**config.mk**
```make
export PLATFORM = asap7
export DESIGN_NAME = multiplier
export DESIGN_NICKNAME = d
export VERILOG_FILES = /design/src/rtl/multiplier.sv
export SDC_FILE = /design/constraint.sdc
export NUM_CORES = 1
export LEC_CHECK = 0
export BUFFER_PORTS_ARGS = -buffer_cell BUFx2_ASAP7_75t_R
export CAP_MARGIN = 20
export CORE_ASPECT_RATIO = 1.75
export CORE_UTILIZATION = 60
export CORNER = BC
export DETAILED_ROUTE_END_ITERATION = 10
export MAX_ROUTING_LAYER = M5
export PLACE_DENSITY = 0.82
export SLEW_MARGIN = 25
export SYNTH_ARGS = -nofsm -noshare
export SYNTH_HDL_FRONTEND = slang
export SYNTH_SLANG_ARGS = --single-unit
```
**constraint.sdc**
```tcl
# times in ps, capacitances in fF
create_clock -name clk -period 390 [get_ports clk]
set_clock_uncertainty 15 [all_clocks]
set_input_delay 0 -clock clk [delete_from_list [all_inputs] [get_ports clk]]
set_output_delay 0 -clock clk [all_outputs]
set_load 3 [all_outputs]
```
**src/rtl/multiplier.sv**
```systemverilog
// -----------------------------------------------------------------------------
// multiplier
//
// Sequential shift-add multiply-accumulate with a fixed latency:
//   product = quotientin * divisorin + remainderin
//
// Ports
//   clk          in   1   rising-edge clock for all state
//   reset        in   1   asynchronous, active-low reset
//   start        in   1   request pulse; operands follow on the next cycle
//   quotientin   in   8   unsigned multiplicand
//   divisorin    in   7   unsigned multiplier (0 is legal)
//   remainderin  in   7   unsigned addend (may exceed divisorin)
//   product      out  15  registered result
//   valid        out  1   product holds the most recent completed request
//   state_dbg    out  3   current FSM state, for observation only
//
// Request protocol: start is sampled at a rising edge (call it E0). The
// operands are sampled at the following edge E1 and nowhere else. The result
// is written to product, and valid rises, at edge E17 exactly; product never
// moves at any other edge except under reset. A start seen at any edge,
// including during a running request, aborts that request, clears valid at
// that same edge, leaves product alone, and becomes the new E0. There is no
// back-pressure: the result is simply held in DONE until the next start.
// -----------------------------------------------------------------------------
module multiplier (
    input  logic        clk,
    input  logic        reset,
    input  logic        start,
    input  logic [7:0]  quotientin,
    input  logic [6:0]  divisorin,
    input  logic [6:0]  remainderin,
    output logic [14:0] product,
    output logic        valid,
    output logic [2:0]  state_dbg
);

    typedef enum logic [2:0] {
        IDLE = 3'd0,
        LOAD = 3'd1,
        MUL  = 3'd2,
        PAD  = 3'd3,
        DONE = 3'd4
    } state_t;

    // Last shift-add step: bit counter value 7 (E9).
    localparam logic [2:0] BIT_LAST = 3'd7;
    // PAD is entered at E9 with the counter at 0 and counts once per edge
    // E10..E16; at E17 the counter reads 7 and the result is published.
    localparam logic [4:0] PAD_LAST = 5'd7;

    state_t        state_q,   state_d;
    logic [14:0]   acc_q,     acc_d;
    logic [7:0]    quot_q,    quot_d;
    logic [6:0]    div_q,     div_d;
    logic [2:0]    bit_cnt_q, bit_cnt_d;
    logic [4:0]    pad_cnt_q, pad_cnt_d;
    logic [14:0]   product_q, product_d;
    logic          valid_q,   valid_d;

    // divisor shifted to the weight of the quotient bit being processed.
    // 127 << 7 fits in 15 bits, and the accumulated total is bounded by
    // 255*127 + 127 = 32512, so no carry is ever lost.
    logic [14:0]   add_term;

    assign add_term = {8'd0, div_q} << bit_cnt_q;

    // -------------------------------------------------------------------------
    // Next-state and datapath
    // -------------------------------------------------------------------------
    always_comb begin
        state_d   = state_q;
        acc_d     = acc_q;
        quot_d    = quot_q;
        div_d     = div_q;
        bit_cnt_d = bit_cnt_q;
        pad_cnt_d = pad_cnt_q;
        product_d = product_q;
        valid_d   = valid_q;

        if (start) begin
            // Start wins in every state: abandon whatever was running. The
            // partial accumulator is left alone; LOAD overwrites it.
            state_d = LOAD;
            valid_d = 1'b0;
        end else begin
            case (state_q)
                IDLE: begin
                    state_d = IDLE;
                end

                LOAD: begin
                    quot_d    = quotientin;
                    div_d     = divisorin;
                    acc_d     = {8'd0, remainderin};
                    bit_cnt_d = 3'd0;
                    pad_cnt_d = 5'd0;
                    state_d   = MUL;
                end

                MUL: begin
                    if (quot_q[bit_cnt_q]) begin
                        acc_d = acc_q + add_term;
                    end
                    bit_cnt_d = bit_cnt_q + 3'd1;
                    if (bit_cnt_q == BIT_LAST) begin
                        pad_cnt_d = 5'd0;
                        state_d   = PAD;
                    end
                end

                PAD: begin
                    if (pad_cnt_q == PAD_LAST) begin
                        product_d = acc_q;
                        valid_d   = 1'b1;
                        pad_cnt_d = 5'd0;
                        state_d   = DONE;
                    end else begin
                        pad_cnt_d = pad_cnt_q + 5'd1;
                    end
                end

                DONE: begin
                    state_d = DONE;
                end

                default: begin
                    state_d = IDLE;
                end
            endcase
        end
    end

    // -------------------------------------------------------------------------
    // State registers
    // -------------------------------------------------------------------------
    always_ff @(posedge clk or negedge reset) begin
        if (!reset) begin
            state_q   <= IDLE;
            acc_q     <= 15'd0;
            quot_q    <= 8'd0;
            div_q     <= 7'd0;
            bit_cnt_q <= 3'd0;
            pad_cnt_q <= 5'd0;
            product_q <= 15'd0;
            valid_q   <= 1'b0;
        end else begin
            state_q   <= state_d;
            acc_q     <= acc_d;
            quot_q    <= quot_d;
            div_q     <= div_d;
            bit_cnt_q <= bit_cnt_d;
            pad_cnt_q <= pad_cnt_d;
            product_q <= product_d;
            valid_q   <= valid_d;
        end
    end

    assign product   = product_q;
    assign valid     = valid_q;
    assign state_dbg = state_q;

endmodule

```
Word-level counts from Yosys, hierarchy flattened
Cells that the tools add are included.
{"block": "op_classes", "eq_ne": 10, "shifts": 1, "reduce_logical": 11, "n_bitwise": 1, "mux": 15, "magnitude_cmp": 1, "add_sub_neg": 3}
{"op": "$pmux W15 S2", "count": 1}
{"op": "$add A15 B15 Y15", "count": 1}
{"op": "$mux W15", "count": 1}
{"op": "$pmux W5 S3", "count": 1}
{"op": "$shl A7 B3 Y15", "count": 1}
{"op": "$pmux W3 S4", "count": 1}
{"op": "$mux W5", "count": 2}
{"op": "$mux W3", "count": 3}
{"op": "$reduce_and A3 Y1", "count": 3}
{"op": "$reduce_and A2 Y1", "count": 4}
{"op": "$eq A3 B2 Y1 const B", "count": 2}
{"op": "$eq A3 B3 Y1 const B", "count": 2}
{"op": "$ne A3 B3 Y1 const B", "count": 2}
{"op": "$pmux W3 S2", "count": 1}
{"op": "$reduce_bool A2 Y1", "count": 3}
{"op": "$add A5 B1 Y5 const B", "count": 1}
{"op": "$eq A5 B3 Y1 const B", "count": 1}
{"op": "$lt A3 B4 Y1 const B", "count": 1}
{"op": "$mux W1", "count": 4}
{"op": "$ne A2 B2 Y1 const B", "count": 2}
{"op": "$add A3 B1 Y3 const B", "count": 1}
{"op": "$bmux W1 S3", "count": 1}
{"op": "$eq A3 B1 Y1 const B", "count": 1}
{"op": "$reduce_bool A3 Y1", "count": 1}
{"op": "$not A1 Y1", "count": 1}
{"block": "totals", "reg_bits": 57, "word_cells": 50, "out_inout_bits": 19}

Logic depth before layout (Yosys ltp)
Gate-level depths: netlist (run 1).
{"block": "depth", "word_depth": 4, "depth_mapped": 14, "mapped_depth_nobuf": 12}

Least setup slack after synthesis (run 1)
No wires, ideal clock.
{"block": "synth_path", "kind": "flip-flop to flip-flop", "start": "register bit_cnt_q[2]", "end": "register acc_q[12]", "setup_slack_ps": 58.1, "period_less_slack_ps": 331.9, "t_arrival_ps": 302.2, "required_time_ps": 360.3, "path_buffers": 2, "stages_incl_launch_ff": 13, "setup_time_ps": 14.7, "cell_sequence": "DFFASRHQNx1 -> BUFx2 -> BUFx2 -> AND2x2 -> FAx1 -> AO31x2 -> AO22x1 -> AO31x2 -> AOI221x1 -> AO221x1 -> XNOR2x2 -> AO21x1 -> AO21x2"}
{"block": "synth_between", "elab_chain_cells": 4, "word_cells_on_any_way": 8, "classes_between": "add/sub (1); eq/ne (1); shift (1); mux (4); reduce/logical (1)"}
{"element": "from (decl)", "line_no": "56", "source": "logic [2:0] bit_cnt_q, bit_cnt_d;"}
{"element": "from (signal assigned)", "line_no": "152", "source": "bit_cnt_q <= bit_cnt_d;"}
{"element": "$shl A7 B3 Y15 or $bmux W1 S3 (tied branches)", "line_no": "66, 102"}
{"element": "$add A15 B15 Y15 or $mux W1 (tied branches)", "line_no": "103, 102"}
{"element": "$mux W15 or $ne A2 B2 Y1 (tied branches)"}
{"element": "$pmux W15 S2 or $reduce_and A3 Y1 (tied branches)"}
{"element": "to (signal assigned)", "line_no": "140", "source": "acc_q <= 15'd0;"}
{"element": "to (signal assigned)", "line_no": "149", "source": "acc_q <= acc_d;"}
{"element": "to (decl)", "line_no": "53", "source": "logic [14:0] acc_q, acc_d;"}
Several ways; a longest one is shown, not always the timed one. The select of a mux whose other input is x is not followed.
A chain may end at the register's enable or synchronous reset.

Final worst setup path (run 1)
{"block": "layout_path", "start": "register bit_cnt_q[1]", "end": "register acc_q[12]"}
Same word-level chain as after synthesis.

==> results.txt, run 1 <==
CP startpoint kind = register
Crit path required time = 407 ps
Post-synth top cells = DFFASRHQNx1 (57), NAND2x1 (52), OA21x2 (45)
Clock Pin Slew Worst Setup and Hold Paths = 16 ps
Fill cells = 504
Syn Std Cell Area = 60.8 sq um
Final Instance Area = 77.4 sq um
die height = 15.3 um
CP Capture Type = register
Final Hold Viols = 0
first-pass GRT wire length = 2080 um
total CTS buffers = 9
dpl cell area = 67.5 sq um
Max Fanout on Critical Path = 9
leakage power figure = 41.2 nW
Avg WL per Cell = 1.70 um
RSZ-0062 raised after global routing = no
grt ovf = 0
Distinct cells, synth = 44
setup bufs post-CTS = 0
DRT iter0 DRCs = 89
Synth Register Bits = 57
Root Driver = BUFx4
io pins = 44
area grow syn2layout = 27.4%
CTS H-tree lvls = 3
post-synth top area cell = DFFASRHQNx1
Hold Path Class = input pin to register
vias per cell = 6.41
post_cts resized = 0
Worst-Margin Slew = 183 ps
vias = 4794
Yosys warnings = 1
outcome = completed
Initial DRT Pass Iterations = 4
Post-CTS Hold Buffers = 107
CP bufs+invs = 1
share of layout cells above drive strength 1 = 0.458
row count = 49
Post-Route Setup TNS = 0 ps
DRC = 0
highest clock rate = 2800 MHz
TritonCTS clock tree = built
setup slack at placement = 38.9 ps
nets = 671
CP Cell Sequence = INVx4 > AOI211x1 > AND2x2 > FAx1 > AO31x2 > AO22x1 > AO31x2 > AOI221x1 > AO221x1 > XNOR2x2 > AO21x1 > AO21x2
most frequent CP cell = AO31x2
Max clock buf depth = 2
Core ar. = 100 sq um
Mean Syn Cell Area = 0.136 sq um
pin count of the biggest net entering global routing = 58
slowest cell on the critical path = DFFASRHQNx1
IO Port Bufs = 43
Die Wd = 9.61 um
final setup vio count = 0
Slew headroom = 0.428
GRT Overall Usage = 0.147
post-DP HPWL = 881 um
clock sinks = 57
Multi-input gate area = 34.7 sq um
top-count cell post-synth = DFFASRHQNx1
Max rail drop VDD = 6.04 mV
Initial Util = 0.608
vias in the first global route = 4694
Antenna Diode Count = 0
fin crit share = 0.915
PD cells = 21600 mW/mm^2
crit path time final = 357 ps
top post-synthesis cells by area = DFFASRHQNx1 (36%), OA21x2 (7.6%), NAND2x1 (7.5%)
post-route ant nets = 0
Clk Latency, worst-skew pair = 46 ps
cells after synthesis = 446
MaxCap Viol Count = 0
Top delay family on crit path = compound AO/OA/AOI/OAI gates
Primary FF master, synth = DFFASRHQNx1
Seq/Total Area, Yosys = 0.355
RePlAce Congestion = 0.673
die area = 147 sq um
WP data arrival = 374 ps
Reg area = 21.6 sq um
area share of the largest cell type after synthesis = 0.355
Crit path largest cell delay = 72 ps
ys async rst share = 1.00
final worst slack = 33.2 ps
Routed WL = 1270 um
WS Path Type = register to register
Final Max Tran Viols = 0
==> state kept, by name, summed over array words and instances, names as in the netlist <==
name,count
valid,1
bit_cnt_q,3
state_dbg,3
div_q,7
pad_cnt_q,5
product,15
acc_q,15
quot_q,8
==> kinds of logic after synthesis <==
logic type,Yosys count,share of synthesized area
AO/OA/AOI/OAI,147,0.286
AND/OR/NAND/NOR,150,0.230
flip-flops,57,0.355
adder cells (fa/ha/maj),5,0.0120
buffers and inverters,70,0.0734
XOR/XNOR,16,0.0429
other,1,0.000720
==> worst reg2reg max path: stages (launching register included) <==
cell and delay, ps:
DFFASRHQNx1 72, INVx4 23, AOI211x1 15, AND2x2 24
FAx1 29, AO31x2 23, AO22x1 21, AO31x2 19
AOI221x1 21, AO221x1 28, XNOR2x2 23, AO21x1 15
AO21x2 15
==> cells in the final DEF, fill, tap and decap left out, types with 2 or more instances in the layout <==
cell type and count:
AOI21x1 8, OA211x2 17, AND3x1 22, AOI211x1 8
MAJx2 4, BUFx4 9, XNOR2x2 9, AO211x2 4
AO31x2 2, NAND2x1 52, OA21x2 45, DFFASRHQNx1 57
OR2x2 9, AO21x2 3, OR4x1 7, OAI22x1 3
INVx4 3, NOR3x1 6, AO221x1 4, OAI21x1 15
BUFx12 3, BUFx3 7, AND2x4 3, AO32x1 4
INVx1 40, AND2x2 16, AND4x1 3, TIEHIx1 57
AO22x1 3, AO21x1 26, XOR2x1 2, OR3x1 16
BUFx2 152, XOR2x2 4, NOR2x1 15
==> layer usage <==
metal | global-route usage | wire length (um)
M2 | 0.197 | 377
M3 | 0.280 | 770
M4 | 0.0261 | 71
M5 | 0.0353 | 51
M6 | - | 0
M7 | - | 0
==> final cells by class <==
| class | instances | share of cell area |
|---|---|---|
| Multi-Input combinational cell | 318 | 0.448 |
| Sequential cell | 57 | 0.279 |
| Timing Repair Buffer | 159 | 0.152 |
| Tap cell | 98 | 0.0369 |
| Tie cell | 57 | 0.0322 |
| Inverter | 43 | 0.0256 |
| Clock buffer | 14 | 0.0241 |
| Clock inverter | 2 | 0.00245 |
==> stage by stage <==
step / std cells / total power, mW / utilization / hold WS [ps]
CTS: 747 / 1.66 / 0.773 / 0.245
global placement: 624 / 1.37 / 0.675 / 0.384
global route: 748 / 1.72 / 0.774 / 1.39
detailed placement: 624 / 1.38 / 0.675 / 0.772
floorplan: 502 / 1.28 / - / -31.9
finish: 748 / 1.67 / 0.774 / 3.17
==> path summary, 6_finish.rpt <==
path	slack (ps)	to	start	cells past startpoint
max	33	acc_q[12]	bit_cnt_q[1]	12
min	3	acc_q[5]	remainderin[5]	7
max reg2reg	33	acc_q[12]	bit_cnt_q[1]	12
min reg2reg	27	pad_cnt_q[0]	pad_cnt_q[0]	1
max in group asynchronous	316	acc_q[1]	reset	4
min in group asynchronous	7	product[8]	reset	4
==> power by group <==
group          total (mW)  leakage (nW)  switching [mW]  internal [mW]
sequential          0.427          6.53           0.105          0.322
combinational        1.04          32.9           0.501          0.534
clock               0.210          1.71          0.0857          0.124
No activity file was read; power rests on OpenSTA's default activity.
==> run 2: changes to the inputs <==
--- a/config.mk
+++ b/config.mk
@@ -12,7 +12,7 @@
 export CORNER = BC
 export DETAILED_ROUTE_END_ITERATION = 10
 export MAX_ROUTING_LAYER = M5
-export PLACE_DENSITY = 0.82
+export PLACE_DENSITY = 0.91
 export SLEW_MARGIN = 25
 export SYNTH_ARGS = -nofsm -noshare
 export SYNTH_HDL_FRONTEND = slang
==> results.txt, run 2 (synthesized netlist as in run 1, its figures left out) <==
Core ar. = 100 sq um
CP Capture Type = register
first-pass GRT wire length = 2140 um
nets = 671
CP startpoint kind = register
Clk Latency, worst-skew pair = 47 ps
DRC = 0
Flop pwr share = 0.258
internal power = 0.964 mW
setup bufs post-CTS = 0
TritonCTS clock tree = built
outcome = completed
crit path from = bit_cnt_q[1]
Final Max Tran Viols = 0
Die Wd = 9.61 um
Crit path largest cell delay = 74 ps
total CTS buffers = 9
Root Driver = BUFx4
share of layout cells above drive strength 1 = 0.458
most common cell after layout, fill and taps aside = BUFx2
WP data arrival = 378 ps
Worst-Margin Slew = 194 ps
clock sinks = 57
Hold Path Class = input pin to register
vias = 4817
PD cells = 21400 mW/mm^2
vias in the first global route = 4847
Max clock buf depth = 2
Antenna Diode Count = 0
Max Used Layer = M5
row count = 49
total power draw = 1.66 mW
Setup crit end = acc_q[12]
slowest cell on the critical path = DFFASRHQNx1
M4 WL = 88 um
Avg WL per Cell = 1.72 um
reg2reg start = bit_cnt_q[1]
most frequent cells in the layout = BUFx2 (152), DFFASRHQNx1 (57), TIEHIx1 (57)
Switching Fraction = 0.418
Max rail drop VDD = 5.82 mV
clock share of power = 0.117
Routed WL = 1290 um
M3 Routed Length = 753 um
Max Fanout on Critical Path = 10
RSZ-0062 raised after global routing = no
leakage power figure = 41.0 nW
DRT iter0 DRCs = 87
vias per cell = 6.44
RePlAce Congestion = 0.678
post-DP HPWL = 896 um
grt ovf = 0
final setup vio count = 0
pin count of the biggest net entering global routing = 58
die area = 147 sq um
fin crit share = 0.925
io pins = 44
highest clock rate = 2770 MHz
CP Cell Sequence = NAND2x1 > OR3x1 > NOR2x1 > FAx1 > AO31x2 > AO22x1 > AO31x2 > AOI221x1 > AO221x1 > XNOR2x2 > AO21x1 > AO21x2
Post-Route Setup TNS = 0 ps
CTS H-tree lvls = 3
combinational fraction of design power = 0.625
most frequent CP cell = AO31x2
Slew headroom = 0.395
WS Path Type = register to register
Final Hold Viols = 0
Crit path required time = 407 ps
r2r worst-path depth = 12
M2 Wirelength = 374 um
MaxCap Viol Count = 0
Crit Reg-Reg Endpoint = acc_q[12]
Clock Pin Slew Worst Setup and Hold Paths = 16 ps
die height = 15.3 um
IO Port Bufs = 43
Initial Util = 0.608
area grow syn2layout = 27.1%
Initial DRT Pass Iterations = 5
Worst R2R Setup Slack = 29 ps
GRT Overall Usage = 0.151
crit path time final = 361 ps
switching power = 0.692 mW
post-route ant nets = 0
==> run 2: cell types whose count changed in the layout (fill, tap and decap cells not counted) <==
cell and change:
INVx3 +2, BUFx12 -1, INVx4 -1
==> run 2: how the worst min path moves through the flow <==
| stage | start | end | slack (ps) | cells after the start |
|---|---|---|---|---|
| after floorplan | reset | acc_q[0] | -32 | 0 |
| after global placement | remainderin[2] | acc_q[2] | 0.2 | 3 |
| after detailed placement | remainderin[2] | acc_q[2] | 0.5 | 3 |
| after CTS | remainderin[1] | acc_q[1] | 0.6 | 7 |
| after global routing | remainderin[5] | acc_q[5] | 2 | 7 |
| final | remainderin[5] | acc_q[5] | 3 | 7 |
==> run 2: cell type report <==
| type | instances | area (sq um) |
|---|---|---|
| clock buffer | 13 | 1.63 |
| tap | 98 | 2.86 |
| tie | 57 | 2.49 |
| multi-input combinational | 318 | 34.7 |
| timing repair buffer | 159 | 11.8 |
| clock inverter | 3 | 0.248 |
| inverter | 43 | 1.98 |
| fill | 511 | 22.8 |
| sequential | 57 | 21.6 |
==> run 2: routing by layer <==
| layer | global-route usage | vias to the layer above |
|---|---|---|
| M1 | - | 1883 |
| M2 | 0.203 | 2614 |
| M3 | 0.274 | 257 |
| M4 | 0.0246 | 63 |
| M5 | 0.0527 | 0 |
| M6 | - | 0 |
| M7 | - | - |
==> run 2: critical path, delay by kind of cell, from the launching register on <==
kind | cells | cell delay [ps]
xor gates and xnor gates | 1 | 23
and+or+nand+nor | 3 | 61
AOI/OAI and AO/OA | 7 | 140
adders and majority gates | 1 | 31
DFF | 1 | 74
==> run 2: timing repair <==
item,4_1_cts,5_1_grt
hold buffers,108,0
hold endpoints to repair,91,0
gates resized for setup,0,0
==> run 2: power groups by stage <==
stage | logic (mW) | registers [mW] | clock network [mW]
after floorplan | 0.883 | 0.401 | 0
after global placement | 0.938 | 0.428 | 0
after detailed placement | 0.955 | 0.431 | 0
after CTS | 1.02 | 0.426 | 0.196
after global routing | 1.07 | 0.434 | 0.201
final | 1.04 | 0.427 | 0.195
==> run 2: per-stage QoR <==
stage | cell area, sq um | utilization | setup slack (ps) | hold WS, ps | std cells
2_1_floorplan | 63.2 | - | 58.1 | -31.9 | 502
3_3_place_gp | 67.5 | 0.675 | 43.1 | 0.236 | 624
3_5_place_dp | 67.5 | 0.675 | 36.4 | 0.533 | 624
4_1_cts | 77.3 | 0.772 | 33.4 | 0.622 | 748
5_1_grt | 77.3 | 0.772 | 21.0 | 1.91 | 748
6_report | 77.3 | 0.772 | 29.1 | 2.65 | 748
==> run 3: changes to the inputs <==
--- a/config.mk
+++ b/config.mk
@@ -8,11 +8,12 @@
 export BUFFER_PORTS_ARGS = -buffer_cell BUFx2_ASAP7_75t_R
 export CAP_MARGIN = 20
 export CORE_ASPECT_RATIO = 1.75
-export CORE_UTILIZATION = 60
+export CORE_UTILIZATION = 54
 export CORNER = BC
 export DETAILED_ROUTE_END_ITERATION = 10
 export MAX_ROUTING_LAYER = M5
-export PLACE_DENSITY = 0.91
+export PLACE_DENSITY = 0.87
+export SKIP_LAST_GASP = 1
 export SLEW_MARGIN = 25
 export SYNTH_ARGS = -nofsm -noshare
 export SYNTH_HDL_FRONTEND = slang
==> constraint.sdc (replaced) <==
# times in ps, capacitances in fF
create_clock -name clk -period 320 [get_ports clk]
set_clock_uncertainty 15 [all_clocks]
set_input_delay 0 -clock clk [delete_from_list [all_inputs] [get_ports clk]]
set_output_delay 0 -clock clk [all_outputs]
set_load 3 [all_outputs]
==> results.txt, run 3 (synthesized netlist as in run 1, its figures left out) <==
M2 Wirelength = 370 um
CP startpoint kind = register
clock sinks = 57
highest clock rate = 3150 MHz
Die Wd = 10.0 um
Hold WS = -7.61 ps
most frequent cells in the layout = BUFx2 (151), DFFASRHQNx1 (57), TIEHIx1 (57)
Final Max Tran Viols = 0
Multi-input gate area = 34.8 sq um
nets = 694
row count = 51
RePlAce Congestion = 0.691
crit path time final = 318 ps
clock share of power = 0.113
first-pass GRT wire length = 2100 um
post-route ant nets = 0
MaxCap Viol Count = 0
Final Hold Viols = 4
CP Capture Type = register
internal power = 1.27 mW
Clock Pin Slew Worst Setup and Hold Paths = 14 ps
Clk Latency, worst-skew pair = 46 ps
switching power = 0.857 mW
Antenna Diode Count = 0
TritonCTS clock tree = built
Initial Util = 0.552
total power draw = 2.13 mW
WP data arrival = 334 ps
combinational fraction of design power = 0.652
vias per cell = 6.31
DRT iter0 DRCs = 86
dpl cell area = 69.5 sq um
Final Instance Area = 79.8 sq um
Max Fanout on Critical Path = 5
M3 Routed Length = 777 um
CTS H-tree lvls = 3
IO Port Bufs = 43
vias = 4882
post-DP HPWL = 930 um
DRC = 0
Max clock buf depth = 2
failing checks = negative hold slack
GRT Overall Usage = 0.132
Root Driver = BUFx4
Core ar. = 110 sq um
Post-Route Setup TNS = 0 ps
io pins = 44
most common cell after layout, fill and taps aside = BUFx2
fin crit share = 0.993
PD cells = 26700 mW/mm^2
Switching Fraction = 0.403
Initial DRT Pass Iterations = 4
pin count of the biggest net entering global routing = 58
area grow syn2layout = 31.2%
outcome = finished, violations left
final setup vio count = 0
Reg area = 21.6 sq um
total CTS buffers = 9
die height = 16.0 um
die area = 161 sq um
leakage power figure = 43.9 nW
Slew headroom = 0.243
vias in the first global route = 4778
share of layout cells above drive strength 1 = 0.481
RSZ-0062 raised after global routing = yes
Avg WL per Cell = 1.68 um
Max rail drop VDD = 7.61 mV
grt ovf = 0
Worst-Margin Slew = 242 ps
M4 WL = 90 um
Flop pwr share = 0.235
WS Path Type = register to register
Routed WL = 1300 um
Hold Path Class = input pin to async pin
Crit path required time = 337 ps
Fill cells = 542
## run 3: changes by cell type in the layout (fill, tap and decap cells not counted), sizes merged
cell / previous run / this run
BUF: 172 / 196
INV: 46 / 44
## run 3: area by class of cell
class,count,share of cell area
multi-input cells,318,0.437
flip-flops and latches,57,0.271
repair buffers,182,0.175
well taps,102,0.0373
tie cells,57,0.0313
inverters,43,0.0250
clock buffers,14,0.0227
clock inverters,1,0.000914
## run 3: per-stage QoR
step / instances / worst slack [ps] / hold WS (ps) / utilization
after floorplan: 502 / -4.55 / -31.9 / -
after global placement: 647 / 7.06 / 0.240 / 0.631
after detailed placement: 647 / 1.34 / 0.946 / 0.631
after CTS: 770 / 0.0815 / 0.375 / 0.720
after global routing: 774 / -7.50 / 0.274 / 0.725
final: 774 / 2.18 / -7.61 / 0.725
## run 3: final timing paths
check / startpoint / to / slack, ps / cells past startpoint
setup / recovery: bit_cnt_q[1] / acc_q[12] / 2 / 12
hold / removal: reset / quot_q[2] / -8 / 4
setup reg to reg: bit_cnt_q[1] / acc_q[12] / 2 / 12
hold reg to reg: pad_cnt_q[0] / pad_cnt_q[0] / 27 / 1
max in group asynchronous: reset / bit_cnt_q[1] / 228 / 4
min in group clk: quotientin[0] / quot_q[0] / 1 / 6
## run 3: critical path, cell delays in order, from the launching register on
cell and delay, ps:
DFFASRHQNx1 46, BUFx3 21, INVx4 8, BUFx3 16, AO211x2 25, AND3x1 27
OA21x2 25, OA211x2 22, AOI221x1 19, AO221x1 28, XNOR2x2 23, AO21x1 13
AO21x2 15
## run 3: timing repair
| action | 4_1_cts | 5_1_grt |
|---|---|---|
| setup buffers | 1 | 4 |
| setup endpoints to repair | 2 | 7 |
| pin swaps | 6 | 14 |
| cloned | 0 | 0 |
| resized for setup | 0 | 4 |
| hold endpoints to repair | 92 | 0 |
| hold buffers | 107 | 0 |
## run 3: power groups by stage
stage	combinational, mW	clock [mW]	sequential (mW)
after floorplan	1.08	0	0.489
after global placement	1.24	0	0.503
after detailed placement	1.26	0	0.506
after CTS	1.35	0.240	0.500
after global routing	1.43	0.250	0.508
final	1.39	0.240	0.500
## run 3: routing by layer
metal | vias to the layer above | share of wire | track usage
M1 | 1928 | - | -
M2 | 2634 | 0.29 | 0.171
M3 | 260 | 0.60 | 0.249
M4 | 60 | 0.069 | 0.0256
M5 | 0 | 0.046 | 0.0369
M6 | 0 | 0 | -
M7 | - | 0 | -
